This run uses the IHP SG13G2 PDK with a modified .lib file. The gates' delay, capacitance and power values were changed, so the results differ from those of the original IHP SG13G2. The other PDK files (.lef, .gds, wire RC) are unchanged.

==> config.mk <==
export PLATFORM = ihp-sg13g2
export DESIGN_NAME = dmem_arbiter
export DESIGN_NICKNAME = d
export VERILOG_FILES = /design/src/rtl/dmem_arb_pkg.sv /design/src/rtl/dmem_arb_pick.sv /design/src/rtl/dmem_arbiter.sv
export SDC_FILE = /design/constraint.sdc
export NUM_CORES = 1
export LEC_CHECK = 0
export BUFFER_PORTS_ARGS = -buffer_cell sg13g2_buf_2
export CAP_MARGIN = 20
export CORE_UTILIZATION = 39
export DETAILED_ROUTE_END_ITERATION = 10
export LIB_FILES = /design/modified/sg13g2_stdcell_typ_1p20V_25C.lib
export PLACE_DENSITY = 0.93
export SKIP_LAST_GASP = 1
export SYNTH_ARGS = -nofsm -noshare
export SYNTH_HDL_FRONTEND = slang
export SYNTH_SLANG_ARGS = --single-unit
==> constraint.sdc <==
create_clock -name clock -period 1.2 [get_ports clock]
set_clock_uncertainty 0.2 [all_clocks]
set_input_delay 0.06 -clock clock [delete_from_list [all_inputs] [get_ports clock]]
set_output_delay 0.06 -clock clock [all_outputs]
set_load 0.02 [all_outputs]
==> src/rtl/dmem_arb_pkg.sv <==
// Shared types and defaults for the dmem arbiter: width defaults and the FSM
// state encoding, chosen so each grant output is a single state bit.
package dmem_arb_pkg;

  localparam int ADDR_W_DEF = 12;
  localparam int DATA_W_DEF = 32;

  // One-hot grant states; IDLE is all zeros so both grants are low.
  typedef enum logic [1:0] {
    IDLE = 2'b00,
    GNT0 = 2'b01,
    GNT1 = 2'b10
  } arb_state_e;

  function automatic arb_state_e state_from_pick(input logic [1:0] pick);
    if (pick[0]) return GNT0;
    if (pick[1]) return GNT1;
    return IDLE;
  endfunction

endpackage

==> src/rtl/dmem_arb_pick.sv <==
// Combinational winner selection between the two dmem ports; ptr = 1 favours
// p1 on a simultaneous request, ptr = 0 favours p0.
module dmem_arb_pick (
  input  logic [1:0] reqs,
  input  logic       ptr,
  output logic [1:0] pick
);

  always_comb begin
    if (reqs == 2'b11) pick = ptr ? 2'b10 : 2'b01;
    else               pick = reqs;
  end

endmodule

==> src/rtl/dmem_arbiter.sv <==
// Two-port arbiter in front of a single synchronous dmem; one access per cycle.
// Define DMEM_ARB_RR_EN for round-robin on conflicts, otherwise p0 always wins.
module dmem_arbiter
  import dmem_arb_pkg::*;
#(
  parameter int ADDR_W = ADDR_W_DEF,
  parameter int DATA_W = DATA_W_DEF
) (
  input  logic              clock,
  input  logic              reset,
  input  logic              p0_req,
  input  logic [ADDR_W-1:0] p0_addr,
  input  logic [DATA_W-1:0] p0_wdata,
  input  logic              p0_wren,
  output logic              p0_gnt,
  output logic              p0_rvalid,
  input  logic              p1_req,
  input  logic [ADDR_W-1:0] p1_addr,
  input  logic [DATA_W-1:0] p1_wdata,
  input  logic              p1_wren,
  output logic              p1_gnt,
  output logic              p1_rvalid,
  output logic [DATA_W-1:0] rdata,
  output logic [ADDR_W-1:0] dmem_address,
  output logic [DATA_W-1:0] dmem_data,
  output logic              dmem_wren,
  input  logic [DATA_W-1:0] dmem_q
);

  arb_state_e        state_q, state_d;
  logic [1:0]        rvalid_q, rvalid_d;
  logic [DATA_W-1:0] rdata_q, rdata_d;
  logic              ptr;
  logic [1:0]        pick;

  dmem_arb_pick u_pick (
    .reqs ({p1_req, p0_req}),
    .ptr  (ptr),
    .pick (pick)
  );

`ifdef DMEM_ARB_RR_EN
  logic ptr_q, ptr_d;

  // Point at the loser of the grant being registered this edge.
  always_comb begin
    ptr_d = ptr_q;
    if (pick[0])      ptr_d = 1'b1;
    else if (pick[1]) ptr_d = 1'b0;
  end

  always_ff @(posedge clock or negedge reset) begin
    if (!reset) ptr_q <= 1'b0;
    else        ptr_q <= ptr_d;
  end

  assign ptr = ptr_q;
`else
  assign ptr = 1'b0;
`endif

  always_comb begin
    state_d      = state_from_pick(pick);
    dmem_address = '0;
    dmem_data    = '0;
    dmem_wren    = 1'b0;
    rvalid_d     = '0;
    case (state_q)
      GNT0: begin
        dmem_address = p0_addr;
        dmem_data    = p0_wdata;
        dmem_wren    = p0_wren & p0_req;
        rvalid_d[0]  = ~p0_wren & p0_req;
      end
      GNT1: begin
        dmem_address = p1_addr;
        dmem_data    = p1_wdata;
        dmem_wren    = p1_wren & p1_req;
        rvalid_d[1]  = ~p1_wren & p1_req;
      end
      default: ;
    endcase
    // dmem_q is only meaningful in the rvalid cycle; otherwise replay the last read.
    rdata_d = (|rvalid_q) ? dmem_q : rdata_q;
  end

  // NOTE: state is cleared by the asynchronous reset and updated with
  // non-blocking assignments so every flop samples pre-edge values.
  always_ff @(posedge clock or negedge reset) begin
    if (!reset) begin
      state_q  <= IDLE;
      rvalid_q <= '0;
      rdata_q  <= '0;
    end else begin
      state_q  <= state_d;
      rvalid_q <= rvalid_d;
      rdata_q  <= rdata_d;
    end
  end

  assign p0_gnt    = state_q[0];
  assign p1_gnt    = state_q[1];
  assign p0_rvalid = rvalid_q[0];
  assign p1_rvalid = rvalid_q[1];
  assign rdata     = rdata_d;

endmodule
==> ihp-sg13g2_excerpts/config.mk <==
# From ihp-sg13g2/config.mk (excerpt)
# A value set with ?= is a default, which the design's own settings replace.
export DONT_USE_CELLS += \
sg13g2_lgcp_1 \
sg13g2_sighold \
sg13g2_slgcp_1 \
sg13g2_dfrbp_2
export MIN_ROUTING_LAYER    ?= Metal2
export MAX_ROUTING_LAYER    ?= Metal5
==> ihp-sg13g2_excerpts/tech.lef <==
# From ihp-sg13g2/lef/sg13g2_tech.lef (excerpt)
LAYER Metal1
  TYPE ROUTING ;
  DIRECTION HORIZONTAL ;
  PITCH 0.42 ;
  WIDTH 0.16 ;
END Metal1
LAYER Metal2
  TYPE ROUTING ;
  DIRECTION VERTICAL ;
  PITCH 0.48 ;
  WIDTH 0.20 ;
END Metal2
LAYER Metal3
  TYPE ROUTING ;
  DIRECTION HORIZONTAL ;
  PITCH 0.42 ;
  WIDTH 0.20 ;
END Metal3
LAYER Metal4
  TYPE ROUTING ;
  DIRECTION VERTICAL ;
  PITCH 0.48 ;
  WIDTH 0.20 ;
END Metal4
LAYER Metal5
  TYPE ROUTING ;
  DIRECTION HORIZONTAL ;
  PITCH 0.42 ;
  WIDTH 0.20 ;
END Metal5
# From ihp-sg13g2/lef/sg13g2_stdcell.lef (excerpt)
SITE CoreSite
  CLASS CORE ;
  SIZE 0.48 BY 3.78 ;
END CoreSite
==> ihp-sg13g2_excerpts/setRC.tcl <==
# From ihp-sg13g2/setRC.tcl (excerpt)
# kohm/um and pF/um, for estimates until the routed wires are extracted.
set_layer_rc -layer Metal2 -resistance 2.53519E-03 -capacitance 1.69121E-04
set_layer_rc -layer Metal3 -resistance 1.54329E-03 -capacitance 1.82832E-04
set_layer_rc -layer Metal4 -resistance 6.31424E-04 -capacitance 1.66454E-04
set_layer_rc -layer Metal5 -resistance 6.84051E-04 -capacitance 8.57431E-05
set_wire_rc -signal -resistance 2.07259E-03 -capacitance 1.73072E-04
set_wire_rc -clock -resistance 2.48603E-03 -capacitance 1.44812E-04
==> ihp-sg13g2_excerpts/modified/cells.lib <==
/* modified .lib (not the original values) */
/* An excerpt, not the whole library; the values are the modified ones that the flow read. It holds,
   for a selection of cell families, the type with the most instances after synthesis of the first
   run. It also covers part of the worst setup path after layout of the first run. Some of that
   path's arcs have their delay table, with only the index points near the path's slews and loads.
   Where several tables fit an arc's edges, the slowest sets its delay; tables that set no delay on
   this path are left out. The other tables are samples, cut to their first index points. Other
   cells, attributes and tables are omitted. */
/* /design/modified/sg13g2_stdcell_typ_1p20V_25C.lib (modified) */
library (sg13g2_stdcell_typ_1p20V_25C) {
  delay_model : table_lookup;
  capacitive_load_unit (1,pf);
  leakage_power_unit : "1pW";
  time_unit : "1ns";
  voltage_unit : "1V";
  nom_voltage : 1.2;
  power_lut_template (POWER_7x7ds1) {
    variable_1 : input_transition_time;
    variable_2 : total_output_net_capacitance;
  }
  lu_table_template (TIMING_DELAY_7x7ds1) {
    variable_1 : input_net_transition;
    variable_2 : total_output_net_capacitance;
  }
  power_lut_template (passive_POWER_7x1ds1) {
    variable_1 : input_transition_time;
  }
  cell (sg13g2_a22oi_1) {
    area : 10.8486;
    cell_leakage_power : 98.5941;
    pin (Y) {
      direction : "output";
      function : "!((A1*A2)+(B1*B2))";
      max_capacitance : 0.3;
      timing () {
        related_pin : "A2";
        timing_sense : negative_unate;
        timing_type : combinational;
        when : "(A1 * B1)";
        cell_rise (TIMING_DELAY_7x7ds1) {
          index_1 ("0.0186, 0.0966, 0.174");
          index_2 ("0.001, 0.0234");
          values ( \
            "0.0798088, 0.249821", \
            "0.118868, 0.293736", \
            "0.14332, 0.3306" \
          );
        }
      }
      internal_power () {
        related_pin : "B2";
        rise_power (POWER_7x7ds1) {
          index_1 ("0.0186, 0.0966");
          index_2 ("0.001, 0.0234, 0.039");
          values ( \
            "0.00149299, 0.00163397, 0.00162717", \
            "0.00134021, 0.00150351, 0.00153837" \
          );
        }
      }
    }
    pin (A1) {
      direction : "input";
      capacitance : 0.0036933;
    }
    pin (A2) {
      direction : "input";
      capacitance : 0.00368387;
    }
    pin (B1) {
      direction : "input";
      capacitance : 0.00361507;
    }
    pin (B2) {
      direction : "input";
      capacitance : 0.00358831;
    }
  }
  cell (sg13g2_and2_1) {
    area : 9.072;
    cell_leakage_power : 100.455;
    pin (X) {
      direction : "output";
      function : "(A*B)";
      max_capacitance : 0.3;
      timing () {
        related_pin : "A";
        timing_sense : positive_unate;
        timing_type : combinational;
        cell_rise (TIMING_DELAY_7x7ds1) {
          index_1 ("0.0186, 0.0966, 0.174");
          index_2 ("0.001, 0.0234, 0.039");
          values ( \
            "0.0570158, 0.116171, 0.153755", \
            "0.084699, 0.144691, 0.18221", \
            "0.102865, 0.163568, 0.201281" \
          );
        }
      }
    }
    pin (A) {
      direction : "input";
      capacitance : 0.00274596;
    }
    pin (B) {
      direction : "input";
      capacitance : 0.00273901;
    }
  }
  cell (sg13g2_buf_1) {
    area : 7.2576;
    pin (X) {
      direction : "output";
      function : "A";
      max_capacitance : 0.3;
      timing () {
        related_pin : "A";
        timing_sense : positive_unate;
        timing_type : combinational;
        cell_rise (TIMING_DELAY_7x7ds1) {
          index_1 ("0.0186, 0.0966");
          index_2 ("0.001, 0.0234");
          values ( \
            "0.0447308, 0.103784", \
            "0.0746769, 0.134305" \
          );
        }
      }
    }
    pin (A) {
      direction : "input";
      capacitance : 0.00185598;
    }
  }
  cell (sg13g2_buf_8) {
    area : 23.5872;
    cell_leakage_power : 921.278;
    pin (X) {
      direction : "output";
      function : "A";
      max_capacitance : 2.4;
    }
    pin (A) {
      direction : "input";
      capacitance : 0.00702394;
    }
  }
  cell (sg13g2_dfrbpq_1) {
    area : 48.9888;
    cell_leakage_power : 459.464;
    pin (Q) {
      direction : "output";
      function : "IQ";
      max_capacitance : 0.3;
    }
    pin (CLK) {
      direction : "input";
      capacitance : 0.00301895;
      internal_power () {
        rise_power (passive_POWER_7x1ds1) {
          index_1 ("0.0186, 0.0966, 0.174");
          values ( \
            "0.00839557, 0.00810198, 0.00812204" \
          );
        }
      }
    }
    pin (D) {
      direction : "input";
      capacitance : 0.00154739;
    }
    pin (RESET_B) {
      direction : "input";
      capacitance : 0.00554446;
    }
    ff (IQ,IQN) {
      clear : "RESET_B'";
      clocked_on : "CLK";
      next_state : "D";
    }
  }
  cell (sg13g2_dfrbpq_2) {
    area : 50.8032;
    pin (Q) {
      direction : "output";
      function : "IQ";
      max_capacitance : 0.6;
      timing () {
        related_pin : "CLK";
        timing_sense : non_unate;
        timing_type : rising_edge;
        cell_rise (TIMING_DELAY_7x7ds1) {
          index_1 ("0.0186, 0.0966, 0.174");
          index_2 ("0.001, 0.0468");
          values ( \
            "0.179203, 0.255992", \
            "0.21938, 0.29616", \
            "0.246865, 0.323628" \
          );
        }
      }
    }
    pin (CLK) {
      direction : "input";
      capacitance : 0.00302918;
    }
    pin (D) {
      direction : "input";
      capacitance : 0.00155138;
    }
    pin (RESET_B) {
      direction : "input";
      capacitance : 0.00559248;
    }
    ff (IQ,IQN) {
      clear : "RESET_B'";
      clocked_on : "CLK";
      next_state : "D";
    }
  }
  cell (sg13g2_inv_1) {
    area : 5.4432;
    cell_leakage_power : 75.6038;
    pin (Y) {
      direction : "output";
      function : "!(A)";
      max_capacitance : 0.3;
      timing () {
        related_pin : "A";
        timing_sense : negative_unate;
        timing_type : combinational;
        cell_fall (TIMING_DELAY_7x7ds1) {
          index_1 ("0.0966, 0.174");
          index_2 ("0.001, 0.0234");
          values ( \
            "0.0329379, 0.0978155", \
            "0.0418376, 0.126073" \
          );
        }
      }
    }
    pin (A) {
      direction : "input";
      capacitance : 0.0029248;
    }
  }
  cell (sg13g2_mux2_1) {
    area : 18.144;
    cell_leakage_power : 179.827;
    pin (X) {
      direction : "output";
      function : "(!S*A0)+(S*A1)";
      max_capacitance : 0.3;
      timing () {
        related_pin : "A0";
        timing_sense : positive_unate;
        timing_type : combinational;
        cell_rise (TIMING_DELAY_7x7ds1) {
          index_1 ("0.0186, 0.0966, 0.174");
          index_2 ("0.001, 0.0234, 0.039");
          values ( \
            "0.0917597, 0.173782, 0.225339", \
            "0.133007, 0.215416, 0.267085", \
            "0.161076, 0.244522, 0.296357" \
          );
        }
      }
      internal_power () {
        related_pin : "S";
        rise_power (POWER_7x7ds1) {
          index_1 ("0.0186, 0.0966, 0.174");
          index_2 ("0.001, 0.0234");
          values ( \
            "0.00707988, 0.00737675", \
            "0.00700864, 0.00729045", \
            "0.0069843, 0.00721089" \
          );
        }
      }
    }
    pin (A0) {
      direction : "input";
      capacitance : 0.00255811;
    }
    pin (A1) {
      direction : "input";
      capacitance : 0.00265384;
    }
    pin (S) {
      direction : "input";
      capacitance : 0.00464629;
    }
  }
  cell (sg13g2_nand3_1) {
    area : 9.072;
    cell_leakage_power : 57.542;
    pin (Y) {
      direction : "output";
      function : "!(A*B*C)";
      max_capacitance : 0.3;
      timing () {
        related_pin : "A";
        timing_sense : negative_unate;
        timing_type : combinational;
        cell_rise (TIMING_DELAY_7x7ds1) {
          index_1 ("0.0186, 0.0966, 0.174");
          index_2 ("0.001, 0.0234, 0.039");
          values ( \
            "0.0204949, 0.0715098, 0.106101", \
            "0.0394354, 0.105894, 0.141598", \
            "0.048834, 0.133218, 0.173036" \
          );
        }
      }
    }
    pin (A) {
      direction : "input";
      capacitance : 0.00233261;
    }
    pin (B) {
      direction : "input";
      capacitance : 0.00243769;
    }
    pin (C) {
      direction : "input";
      capacitance : 0.00241313;
    }
  }
  cell (sg13g2_nor2b_1) {
    area : 9.072;
    cell_leakage_power : 131.561;
    pin (Y) {
      direction : "output";
      function : "!(A+!B_N)";
      max_capacitance : 0.3;
    }
    pin (A) {
      direction : "input";
      capacitance : 0.00306965;
    }
    pin (B_N) {
      direction : "input";
      capacitance : 0.00237923;
    }
  }
  cell (sg13g2_nor2b_2) {
    area : 12.7008;
    pin (Y) {
      direction : "output";
      function : "!(A+!B_N)";
      max_capacitance : 0.6;
      timing () {
        related_pin : "A";
        timing_sense : negative_unate;
        timing_type : combinational;
        cell_fall (TIMING_DELAY_7x7ds1) {
          index_1 ("0.0186, 0.0966, 0.174");
          index_2 ("0.001, 0.0468");
          values ( \
            "0.0178465, 0.0678286", \
            "0.034973, 0.108947", \
            "0.043985, 0.139868" \
          );
        }
      }
    }
    pin (A) {
      direction : "input";
      capacitance : 0.00595523;
    }
    pin (B_N) {
      direction : "input";
      capacitance : 0.00281449;
    }
  }
  cell (sg13g2_o21ai_1) {
    area : 9.072;
    cell_leakage_power : 135.505;
    pin (Y) {
      direction : "output";
      function : "!((A1+A2)*B1)";
      max_capacitance : 0.3;
      timing () {
        related_pin : "A1";
        timing_sense : negative_unate;
        timing_type : combinational;
        cell_rise (TIMING_DELAY_7x7ds1) {
          index_1 ("0.0186, 0.0966");
          index_2 ("0.001, 0.0234, 0.039");
          values ( \
            "0.0675099, 0.225863, 0.334294", \
            "0.0963018, 0.258592, 0.367309" \
          );
        }
      }
    }
    pin (A1) {
      direction : "input";
      capacitance : 0.0032704;
    }
    pin (A2) {
      direction : "input";
      capacitance : 0.00324038;
    }
    pin (B1) {
      direction : "input";
      capacitance : 0.00311334;
    }
  }
}
The following results are with the modified .lib, not the original.
# ---- Cells and area after synthesis of the first run, for the excerpt's cell types
# cell_type count total_area_um2
set synth_cell_usage {}
lappend synth_cell_usage {inv_1 45 244.9}
lappend synth_cell_usage {a22oi_1 44 477.3}
lappend synth_cell_usage {dfrbpq_1 36 1763.6}
lappend synth_cell_usage {mux2_1 30 544.3}
lappend synth_cell_usage {buf_8 13 306.6}
lappend synth_cell_usage {nor2b_1 4 36.3}
lappend synth_cell_usage {and2_1 1 9.1}
lappend synth_cell_usage {nand3_1 1 9.1}
lappend synth_cell_usage {o21ai_1 1 9.1}
lappend synth_cell_usage {{other types (4)} 5 65.3}
lappend synth_cell_usage {total 180 3465.7}

# ---- Worst setup path after layout of the first run, arc by arc
# With extracted wires. A load is pins plus wire; the timer also models wire resistance, so a delay can differ from the table's value at that load.
dict set report layout_path_start {
  kind {register -> output}
  launch_clock_arrival_ns 0.1886
}
# cell_type pins edge_in_out wire_delay_in_ns input_slew_ns output_load_pF cell_delay_ns
set layout_arcs {}
lappend layout_arcs {dfrbpq_2 CLK->Q rise->rise 0.0000 0.0378 0.0146 0.2119}
lappend layout_arcs {buf_1 A->X rise->rise 0.0001 0.0459 0.0114 0.0826}
lappend layout_arcs {nor2b_2 A->Y rise->fall 0.0002 0.0496 0.0166 0.0449}
lappend layout_arcs {buf_8 A->X fall->fall 0.0002 0.0375 0.0872 0.0919}
lappend layout_arcs {buf_16 A->X fall->fall 0.0009 0.0427 0.0444 0.0741}
lappend layout_arcs {a22oi_1 A2->Y fall->rise 0.0002 0.0222 0.0102 0.1516}
lappend layout_arcs {inv_1 A->Y rise->fall 0.0002 0.1559 0.0146 0.0880}
lappend layout_arcs {buf_8 A->X fall->fall 0.0003 0.0663 0.0245 0.0846}
dict set report layout_capture {
  arrival_ns 1.0205
  t_required_ns 0.9400
  setup_slack_ns -0.0805
}

The following results are with the modified .lib, not the original.
==> results.py, run 1 <==
metrics = {
    "critical_path": {
        "crit_arrival_ns": 1.02,
        "cpPeakStageDelay_ns": 0.21,
        "path_cells": "buf_1, nor2b_2, buf_8, buf_16, a22oi_1, inv_1, buf_8",
        "cp_max_fo": 7,
        "crit_cells": 7,
        "crit_top_cell": "buf_8",
        "ff2ff_path_depth": 6,
        "end_kind": "output pin",
        "cp_data_required_time_ns": 0.94,
        "cp_num_buf_inv": 5,
        "critical_path_class": "reg -> out",
        "worst_path_max_delay_cell": "dfrbpq_2",
        "cp_top_family": "buffers and inverters",
        "startpoint_type": "register",
    },
    "routing": {
        "drtPass1Iterations": 4,
        "via_count": 2891,
        "via_per_inst": 6.02,
        "drt_iter0_markers": 316,
        "drc": 0,
        "drt-wirelength-per-cell_um": 38.7,
        "postRouteWirelength_mm": 18.6,
        "antenna_left": 0,
    },
    "timing": {
        "period_share_pct": 107,
        "hold_slack_ns": 0.119,
        "slew_viol_final": 0,
        "fmax_mhz": 781,
        "max_slew_margin_pct": 91.2,
        "drv_fanout": 0,
        "setup_viol": 49,
        "rsz0062_at_grt": "yes",
        "final_hold_viol_count": 0,
        "worst_pin_slew_ns": 0.220,
        "finalCriticalPeriod_ns": 1.28,
        "fin_ws_ns": -0.0805,
    },
    "placed_design": {
        "dp.cells": 401,
        "place.gp.congestion": 0.633,
        "dpl.hpwl_mm": 10.5,
        "port_buffers": 206,
    },
    "cells_and_area": {
        "final_cell_mix": "164 x buf_2, 63 x buf_8, 45 x inv_1",
        "nets": 604,
        "utilization_pct": 88.3,
        "final_cells": 480,
        "syn2layout_area_growth_pct": 116,
        "antenna_cells": 0,
        "final_common_cell": "buf_2",
        "drive_gt1_share_pct": 54.6,
    },
    "run": {
        "cap_violations": 0,
    },
    "yosys": {
        "syn_area_um2": 3470,
        "yosysWarnings": 1,
        "synth_cell_types": 13,
        "synth_cells": 180,
        "synth-seq-cells": 36,
        "synthesis.nets": 306,
        "ys_seq_area_share_pct": 50.9,
        "syn_area_per_cell_um2": 19.3,
    },
    "clock_network": {
        "cts-root-buf": "buf_4",
        "clkSinkCount": 36,
        "cts_buffer_depth": 2,
        "cts-buffers-inserted": 9,
        "cts_tree": "done",
        "clkLatencyLatePin_ns": 0.19,
        "htreeDepth": 3,
        "cts.clk_slew.worst_paths_ns": 0.04,
    },
    "power": {
        "ir_worst_vdd_uv": 2050,
        "p_leak_nw": 227,
        "total_power_mw": 3.25,
        "powerDensity_nw_per_um2": 433,
    },
    "die": {
        "die_h_um": 129,
        "initial_core_util_pct": 40.8,
        "well_tap_count": 0,
        "die_area_um2": 16700,
        "io_pins": 207,
        "row_count": 24,
        "die_w_um": 129,
        "core-area_um2": 8490,
    },
    "outcome": {
        "outcome": "complete, but fails checks",
        "failed_checks": "setup timing",
    },
    "worst_hold_path": {
        "holdPathStages": 2,
        "hold_class": "in -> reg",
    },
    "grt": {
        "antenna_found_initial": 0,
        "grt_pass1_wl_mm": 20.6,
        "track_usage_pct": 11.9,
        "grt_pass1_vias": 2525,
        "grt_max_degree": 9,
        "gr-total-overflow": 0,
    },
}
## per-layer routing
layer   vias up  part of all wire, %  wire length, um  track usage [%]
Metal3      216                   35             6470             14.7
Metal4        0                   10             1890             1.57
Metal1     1246                    -                -                -
Metal2     1429                   55            10200             33.9
Metal5        -                    0                0                0
## timing repair
action,CTS,global route
hold buffers,38,0
endpoints found under the setup margin,74,77
pin swaps,3,38
setup buffers,10,19
gates resized for setup,40,89
hold endpoints to repair,40,0
gates cloned,0,0
## final timing paths
check                           slack (ns)   startpoint              end
worst max register to register        0.05  rvalid_q[1]       rdata_q[8]
worst max-delay path                 -0.08   state_q[1]  dmem_address[6]
min in group asynchronous             0.28        reset      rdata_q[11]
max in group asynchronous             0.15        reset      rdata_q[26]
worst min-delay path                  0.12       p0_req       state_q[0]
worst min register to register        0.16  rdata_q[20]      rdata_q[20]
## synthesized netlist by cell type
library cell	count	area (um^2)
inv_1	45	245
a22oi_1	44	477
dfrbpq_1	36	1760
mux2_1	30	544
buf_8	13	307
nor2b_1	4	36.3
mux2_2	2	39.9
and2_1	1	9.07
nand2_1	1	7.26
nand3_1	1	9.07
nor2_1	1	7.26
nor2_2	1	10.9
o21ai_1	1	9.07
## cell families after synthesis
| kind of cell | after synthesis | share of synthesized area, % |
|---|---|---|
| buffers and inverters | 58 | 15.9 |
| DFF | 36 | 50.9 |
| muxes | 32 | 16.9 |
| AOI/OAI and AO/OA | 45 | 14.0 |
| and+or+nand+nor | 9 | 2.30 |
## where the power goes
| part | switching, mW | total, mW | internal (mW) |
|---|---|---|---|
| clock network | 0.332 | 0.550 | 0.218 |
| registers | 0.0645 | 1.52 | 1.46 |
| logic | 0.668 | 1.18 | 0.507 |
| total | 1.06 | 3.25 | 2.18 |
## stage by stage
step	instance area [um^2]	setup slack [ns]	TNS, ns
5_1_grt	7500	-0.141	-5.39
3_5_place_dp	5250	0.0888	0
6_report	7500	-0.0805	-1.75
2_1_floorplan	3470	0.126	0
3_3_place_gp	5250	0.129	0
4_1_cts	6310	-0.0101	-0.0205
## state kept, by name, summed over array words and instances (netlist names)
name,count
state_q,2
rdata_q,32
rvalid_q,2
## cell type report
class                      count  area, um^2
clock buffer                  13         189
sequential                    36        1770
multi-input combinational     86        1160
inverter                      45         245
timing repair buffer         300        4130
fill                         186         994
Power figures use the tool's default switching activity.
==> run 2, diff against run 1 <==
--- a/config.mk
+++ b/config.mk
@@ -10,7 +10,7 @@
 export CORE_UTILIZATION = 39
 export DETAILED_ROUTE_END_ITERATION = 10
 export LIB_FILES = /design/modified/sg13g2_stdcell_typ_1p20V_25C.lib
-export PLACE_DENSITY = 0.93
+export PLACE_DENSITY = 0.82
 export SKIP_LAST_GASP = 1
 export SYNTH_ARGS = -nofsm -noshare
 export SYNTH_HDL_FRONTEND = slang
The following results are with the modified .lib, not the original.
==> results.py, run 2 (same netlist as run 1, synthesis figures left out) <==
metrics = {
    "grt": {
        "track_usage_pct": 11.9,
        "antenna_found_initial": 0,
        "grt_max_degree": 9,
        "grt_pass1_wl_mm": 20.6,
        "gr-total-overflow": 0,
        "grt_pass1_vias": 2576,
    },
    "cells_and_area": {
        "top_regs": "rdata_q (32), rvalid_q (2), state_q (2)",
        "final_cells": 497,
        "drive_gt1_share_pct": 51.5,
        "final_cell_mix": "154 x buf_2, 70 x buf_8, 45 x inv_1, 45 x buf_1, 44 x a22oi_1",
        "antenna_cells": 0,
        "nets": 621,
        "syn2layout_area_growth_pct": 124,
        "regMostFlops": "rdata_q",
        "utilization_pct": 91.6,
        "largest_reg_flops": 32,
        "final_common_cell": "buf_2",
        "stdcell_area_um2": 7780,
    },
    "die": {
        "die_w_um": 129,
        "well_tap_count": 0,
        "die_h_um": 129,
        "initial_core_util_pct": 40.8,
        "row_count": 24,
        "die_area_um2": 16700,
        "io_pins": 207,
        "core-area_um2": 8490,
    },
    "clock_network": {
        "cts_buffer_depth": 2,
        "cts.clk_slew.worst_paths_ns": 0.04,
        "cts-buffers-inserted": 9,
        "htreeDepth": 3,
        "clkSinkCount": 36,
        "cts_tree": "done",
        "clkLatencyLatePin_ns": 0.19,
        "cts-root-buf": "buf_4",
    },
    "power": {
        "ir_worst_vdd_uv": 11100,
        "p_leak_nw": 207,
        "sw_frac_of_total_pct": 31.8,
        "total_power_mw": 3.28,
        "powerDensity_nw_per_um2": 422,
        "pwr-share-seq_pct": 46.1,
        "internal_power_mw": 2.24,
        "power_frac_comb_pct": 37.8,
        "power_frac_clock_pct": 16.2,
        "switchingPower_mw": 1.04,
    },
    "timing": {
        "finalSetupTns_ns": -0.577,
        "period_share_pct": 109,
        "slew_viol_final": 0,
        "rsz0062_at_grt": "yes",
        "fmax_mhz": 762,
        "worst_pin_slew_ns": 0.246,
        "final_hold_viol_count": 0,
        "finalCriticalPeriod_ns": 1.31,
        "setup_viol": 28,
        "hold_slack_ns": 0.135,
        "max_slew_margin_pct": 90.2,
        "fin_ws_ns": -0.113,
        "drv_fanout": 0,
    },
    "outcome": {
        "failed_checks": "setup timing",
        "outcome": "complete, but fails checks",
    },
    "placed_design": {
        "dpl.hpwl_mm": 10.6,
        "pre_cts_ws_ns": 0.0328,
        "post_dp_cell_area_um2": 5250,
        "port_buffers": 206,
        "place.gp.congestion": 0.654,
        "dp.cells": 402,
    },
    "worst_hold_path": {
        "hold_class": "in -> reg",
    },
    "routing": {
        "drt_iter0_markers": 182,
        "drc": 0,
        "antenna_left": 0,
        "postRouteWirelength_mm": 17.9,
        "drtPass1Iterations": 4,
        "drt-wirelength-per-cell_um": 36.0,
        "via_per_inst": 5.85,
        "via_count": 2909,
    },
    "critical_path": {
        "path_cells": "buf_2, nor2b_2, buf_8, buf_8, a22oi_1, inv_1, buf_8",
        "cp_max_fo": 7,
        "crit_arrival_ns": 1.05,
        "cp_data_required_time_ns": 0.94,
        "end_kind": "output pin",
        "cpPeakStageDelay_ns": 0.20,
        "cp_num_buf_inv": 5,
        "cp_top_family": "buffers and inverters",
        "worst_path_max_delay_cell": "dfrbpq_2",
        "crit_top_cell": "buf_8",
        "critical_path_class": "reg -> out",
        "startpoint_type": "register",
    },
    "run": {
        "cap_violations": 0,
    },
}
run 2: path summary, 6_finish.rpt:
kind                            endpoint  slack, ns   startpoint  cells after the start
min reg2reg                  rdata_q[13]       0.17  rdata_q[13]                      1
max in group asynchronous    rdata_q[24]       0.23        reset                      3
max                        dmem_data[17]      -0.11   state_q[0]                      7
min                           state_q[0]       0.14       p0_req                      2
min in group asynchronous    rdata_q[22]       0.26        reset                      2
max reg2reg                  rdata_q[28]          0  rvalid_q[0]                      7
run 2: cell type report:
cell class / instances / area, um^2
Clock buffer: 13 / 189
Fill cell: 190 / 709
Inverter: 45 / 245
Multi-Input combinational cell: 86 / 1160
Sequential cell: 36 / 1770
Timing Repair Buffer: 317 / 4420
run 2: worst register-to-register path, stage delays in order (launching register included):
cell and delay, ns:
dfrbpq_1 0.20, nor2_2 0.08, buf_8 0.10, buf_16 0.07, mux2_2 0.23, buf_1 0.08
buf_1 0.06, buf_1 0.06
run 2: what timing repair did:
action,CTS,global route
pin swaps,8,40
setup buffers,22,22
resized for setup,57,78
hold buffers,38,0
endpoints found under the setup margin,67,74
hold endpoints to repair,38,0
run 2: power groups by stage:
| stage | combinational [mW] | sequential [mW] | clock (mW) |
|---|---|---|---|
| after global placement | 0.760 | 1.51 | 0 |
| after global routing | 1.31 | 1.52 | 0.581 |
| after detailed placement | 0.780 | 1.51 | 0 |
| after CTS | 0.939 | 1.50 | 0.507 |
| after floorplan | 0.454 | 1.50 | 0 |
| final | 1.24 | 1.51 | 0.530 |
run 2: per-layer routing:
layer / share of wire [%] / vias up / track usage, % / wire [um]
Metal1: - / 1278 / - / -
Metal2: 54 / 1413 / 32.1 / 9710
Metal3: 36 / 206 / 16.6 / 6510
Metal4: 9.1 / 12 / 0.772 / 1620
Metal5: 0.27 / - / 0 / 48
==> run 3, diff against run 2 <==
==> constraint.sdc (replaced) <==
create_clock -name clock -period 1.5 [get_ports clock]
set_clock_uncertainty 0.2 [all_clocks]
set_input_delay 0.075 -clock clock [delete_from_list [all_inputs] [get_ports clock]]
set_output_delay 0.075 -clock clock [all_outputs]
set_load 0.02 [all_outputs]
The following results are with the modified .lib, not the original.
==> results.py, run 3 (same netlist as run 1, synthesis figures left out) <==
metrics = {
    "outcome": {
        "outcome": "complete, no violations",
    },
    "routing": {
        "via_count": 2411,
        "antenna_left": 0,
        "drtPass1Iterations": 4,
        "via_per_inst": 5.30,
        "drc": 0,
        "postRouteWirelength_mm": 13.3,
        "drt_iter0_markers": 128,
        "drt-wirelength-per-cell_um": 29.2,
    },
    "timing": {
        "hold_slack_ns": 0.137,
        "fin_ws_ns": 0.0855,
        "drv_fanout": 0,
        "finalSetupTns_ns": 0,
        "final_hold_viol_count": 0,
        "rsz0062_at_grt": "yes",
        "period_share_pct": 94.3,
        "fmax_mhz": 707,
        "finalCriticalPeriod_ns": 1.41,
        "slew_viol_final": 0,
        "worst_pin_slew_ns": 0.190,
        "setup_viol": 0,
        "max_slew_margin_pct": 92.4,
    },
    "grt": {
        "grt_use_metal3_pct": 15.7,
        "grt_max_degree": 9,
        "grt_pass1_wl_mm": 18.8,
        "track_usage_pct": 10.7,
        "grt_use_metal4_pct": 0.543,
        "grt_busiest_layer": "Metal2",
        "grtUsagemetal2_pct": 28.2,
        "antenna_found_initial": 0,
        "gr-total-overflow": 0,
        "grt_pass1_vias": 2420,
    },
    "cells_and_area": {
        "antenna_cells": 0,
        "largest_reg_flops": 32,
        "syn2layout_area_growth_pct": 75.1,
        "utilization_pct": 71.5,
        "nets": 579,
        "drive_gt1_share_pct": 49.7,
        "final_cell_mix": "210 x buf_2, 45 x inv_1, 44 x a22oi_1",
        "final_common_cell": "buf_2",
        "regMostFlops": "rdata_q",
        "top_regs": "rdata_q (32), rvalid_q (2), state_q (2)",
    },
    "power": {
        "switchingPower_mw": 0.674,
        "power_frac_clock_pct": 17.3,
        "pwr-share-seq_pct": 53.1,
        "p_leak_nw": 247,
        "ir_worst_vdd_uv": 4060,
        "total_power_mw": 2.27,
        "powerDensity_nw_per_um2": 373,
        "sw_frac_of_total_pct": 29.7,
        "power_frac_comb_pct": 29.6,
        "internal_power_mw": 1.59,
    },
    "placed_design": {
        "dpl.hpwl_mm": 10.4,
        "port_buffers": 206,
        "pre_cts_ws_ns": 0.314,
        "place.gp.congestion": 0.664,
    },
    "clock_network": {
        "cts_tree": "done",
        "cts-root-buf": "buf_4",
        "cts.clk_slew.worst_paths_ns": 0.04,
        "cts_buffer_depth": 2,
        "htreeDepth": 3,
        "clkLatencyLatePin_ns": 0.19,
        "cts-buffers-inserted": 9,
        "clkSinkCount": 36,
    },
    "die": {
        "die_w_um": 129,
        "core-area_um2": 8490,
        "row_count": 24,
        "io_pins": 207,
        "initial_core_util_pct": 40.8,
        "die_area_um2": 16700,
        "well_tap_count": 0,
        "die_h_um": 129,
    },
    "critical_path": {
        "cpPeakStageDelay_ns": 0.21,
        "path_cells": "nor2b_1, buf_1, buf_1, a22oi_1, inv_1, buf_2",
        "critical_path_class": "reg -> out",
        "startpoint_type": "register",
        "crit_arrival_ns": 1.14,
        "cp_data_required_time_ns": 1.22,
        "worst_path_max_delay_cell": "dfrbpq_1",
        "cp_max_fo": 7,
        "crit_top_cell": "buf_1",
        "end_kind": "output pin",
    },
    "run": {
        "cap_violations": 0,
    },
    "worst_hold_path": {
        "hold_class": "in -> reg",
    },
}
[run 3: final timing paths]
| check | startpoint | end | slack (ns) | depth (start not counted) |
|---|---|---|---|---|
| hold / removal | p0_req | state_q[0] | 0.14 | 2 |
| min in group asynchronous | reset | rdata_q[0] | 0.23 | 2 |
| setup / recovery | state_q[1] | dmem_data[8] | 0.09 | 6 |
| setup reg to reg | state_q[1] | rvalid_q[1] | 0.19 | 5 |
| hold reg to reg | rdata_q[5] | rdata_q[5] | 0.16 | 1 |
| max in group asynchronous | reset | rdata_q[11] | 0.48 | 4 |
[run 3: stage by stage]
| stage | instances | instance area, um^2 |
|---|---|---|
| after detailed placement | 404 | 5260 |
| after global routing | 455 | 6070 |
| final | 455 | 6070 |
| after global placement | 404 | 5260 |
| after CTS | 455 | 6070 |
| after floorplan | 180 | 3470 |
[run 3: what timing repair did]
action,4_1_cts,5_1_grt
hold buffers,38,0
setup buffers,0,0
hold endpoints to repair,39,0
resized for setup,0,0
endpoints found under the setup margin,0,2
[run 3: area by class of cell]
type                       count  area (um^2)
timing repair buffer         275         2720
fill                         382         2420
sequential                    36         1760
multi-input combinational     86         1150
inverter                      45          245
clock buffer                  13          189
[run 3: critical path, delay by kind of cell, from the launching register on]
| kind | cells | cell delay (ns) |
|---|---|---|
| AOI/OAI and AO/OA | 1 | 0.12 |
| buffers and inverters | 4 | 0.47 |
| DFF | 1 | 0.21 |
| and+or+nand+nor | 1 | 0.14 |
[run 3: per-layer routing]
| metal | up-vias | routed length, um |
|---|---|---|
| Metal1 | 1194 | - |
| Metal5 | - | 0 |
| Metal2 | 1137 | 7220 |
| Metal4 | 0 | 599 |
| Metal3 | 80 | 5460 |
[run 3: power by group through the flow]
stage | Sequential [mW] | Clock, mW | Combinational, mW
floorplan | 1.20 | 0 | 0.363
global placement | 1.20 | 0 | 0.610
detailed placement | 1.21 | 0 | 0.624
CTS | 1.20 | 0.402 | 0.663
global route | 1.21 | 0.439 | 0.728
finish | 1.20 | 0.392 | 0.670
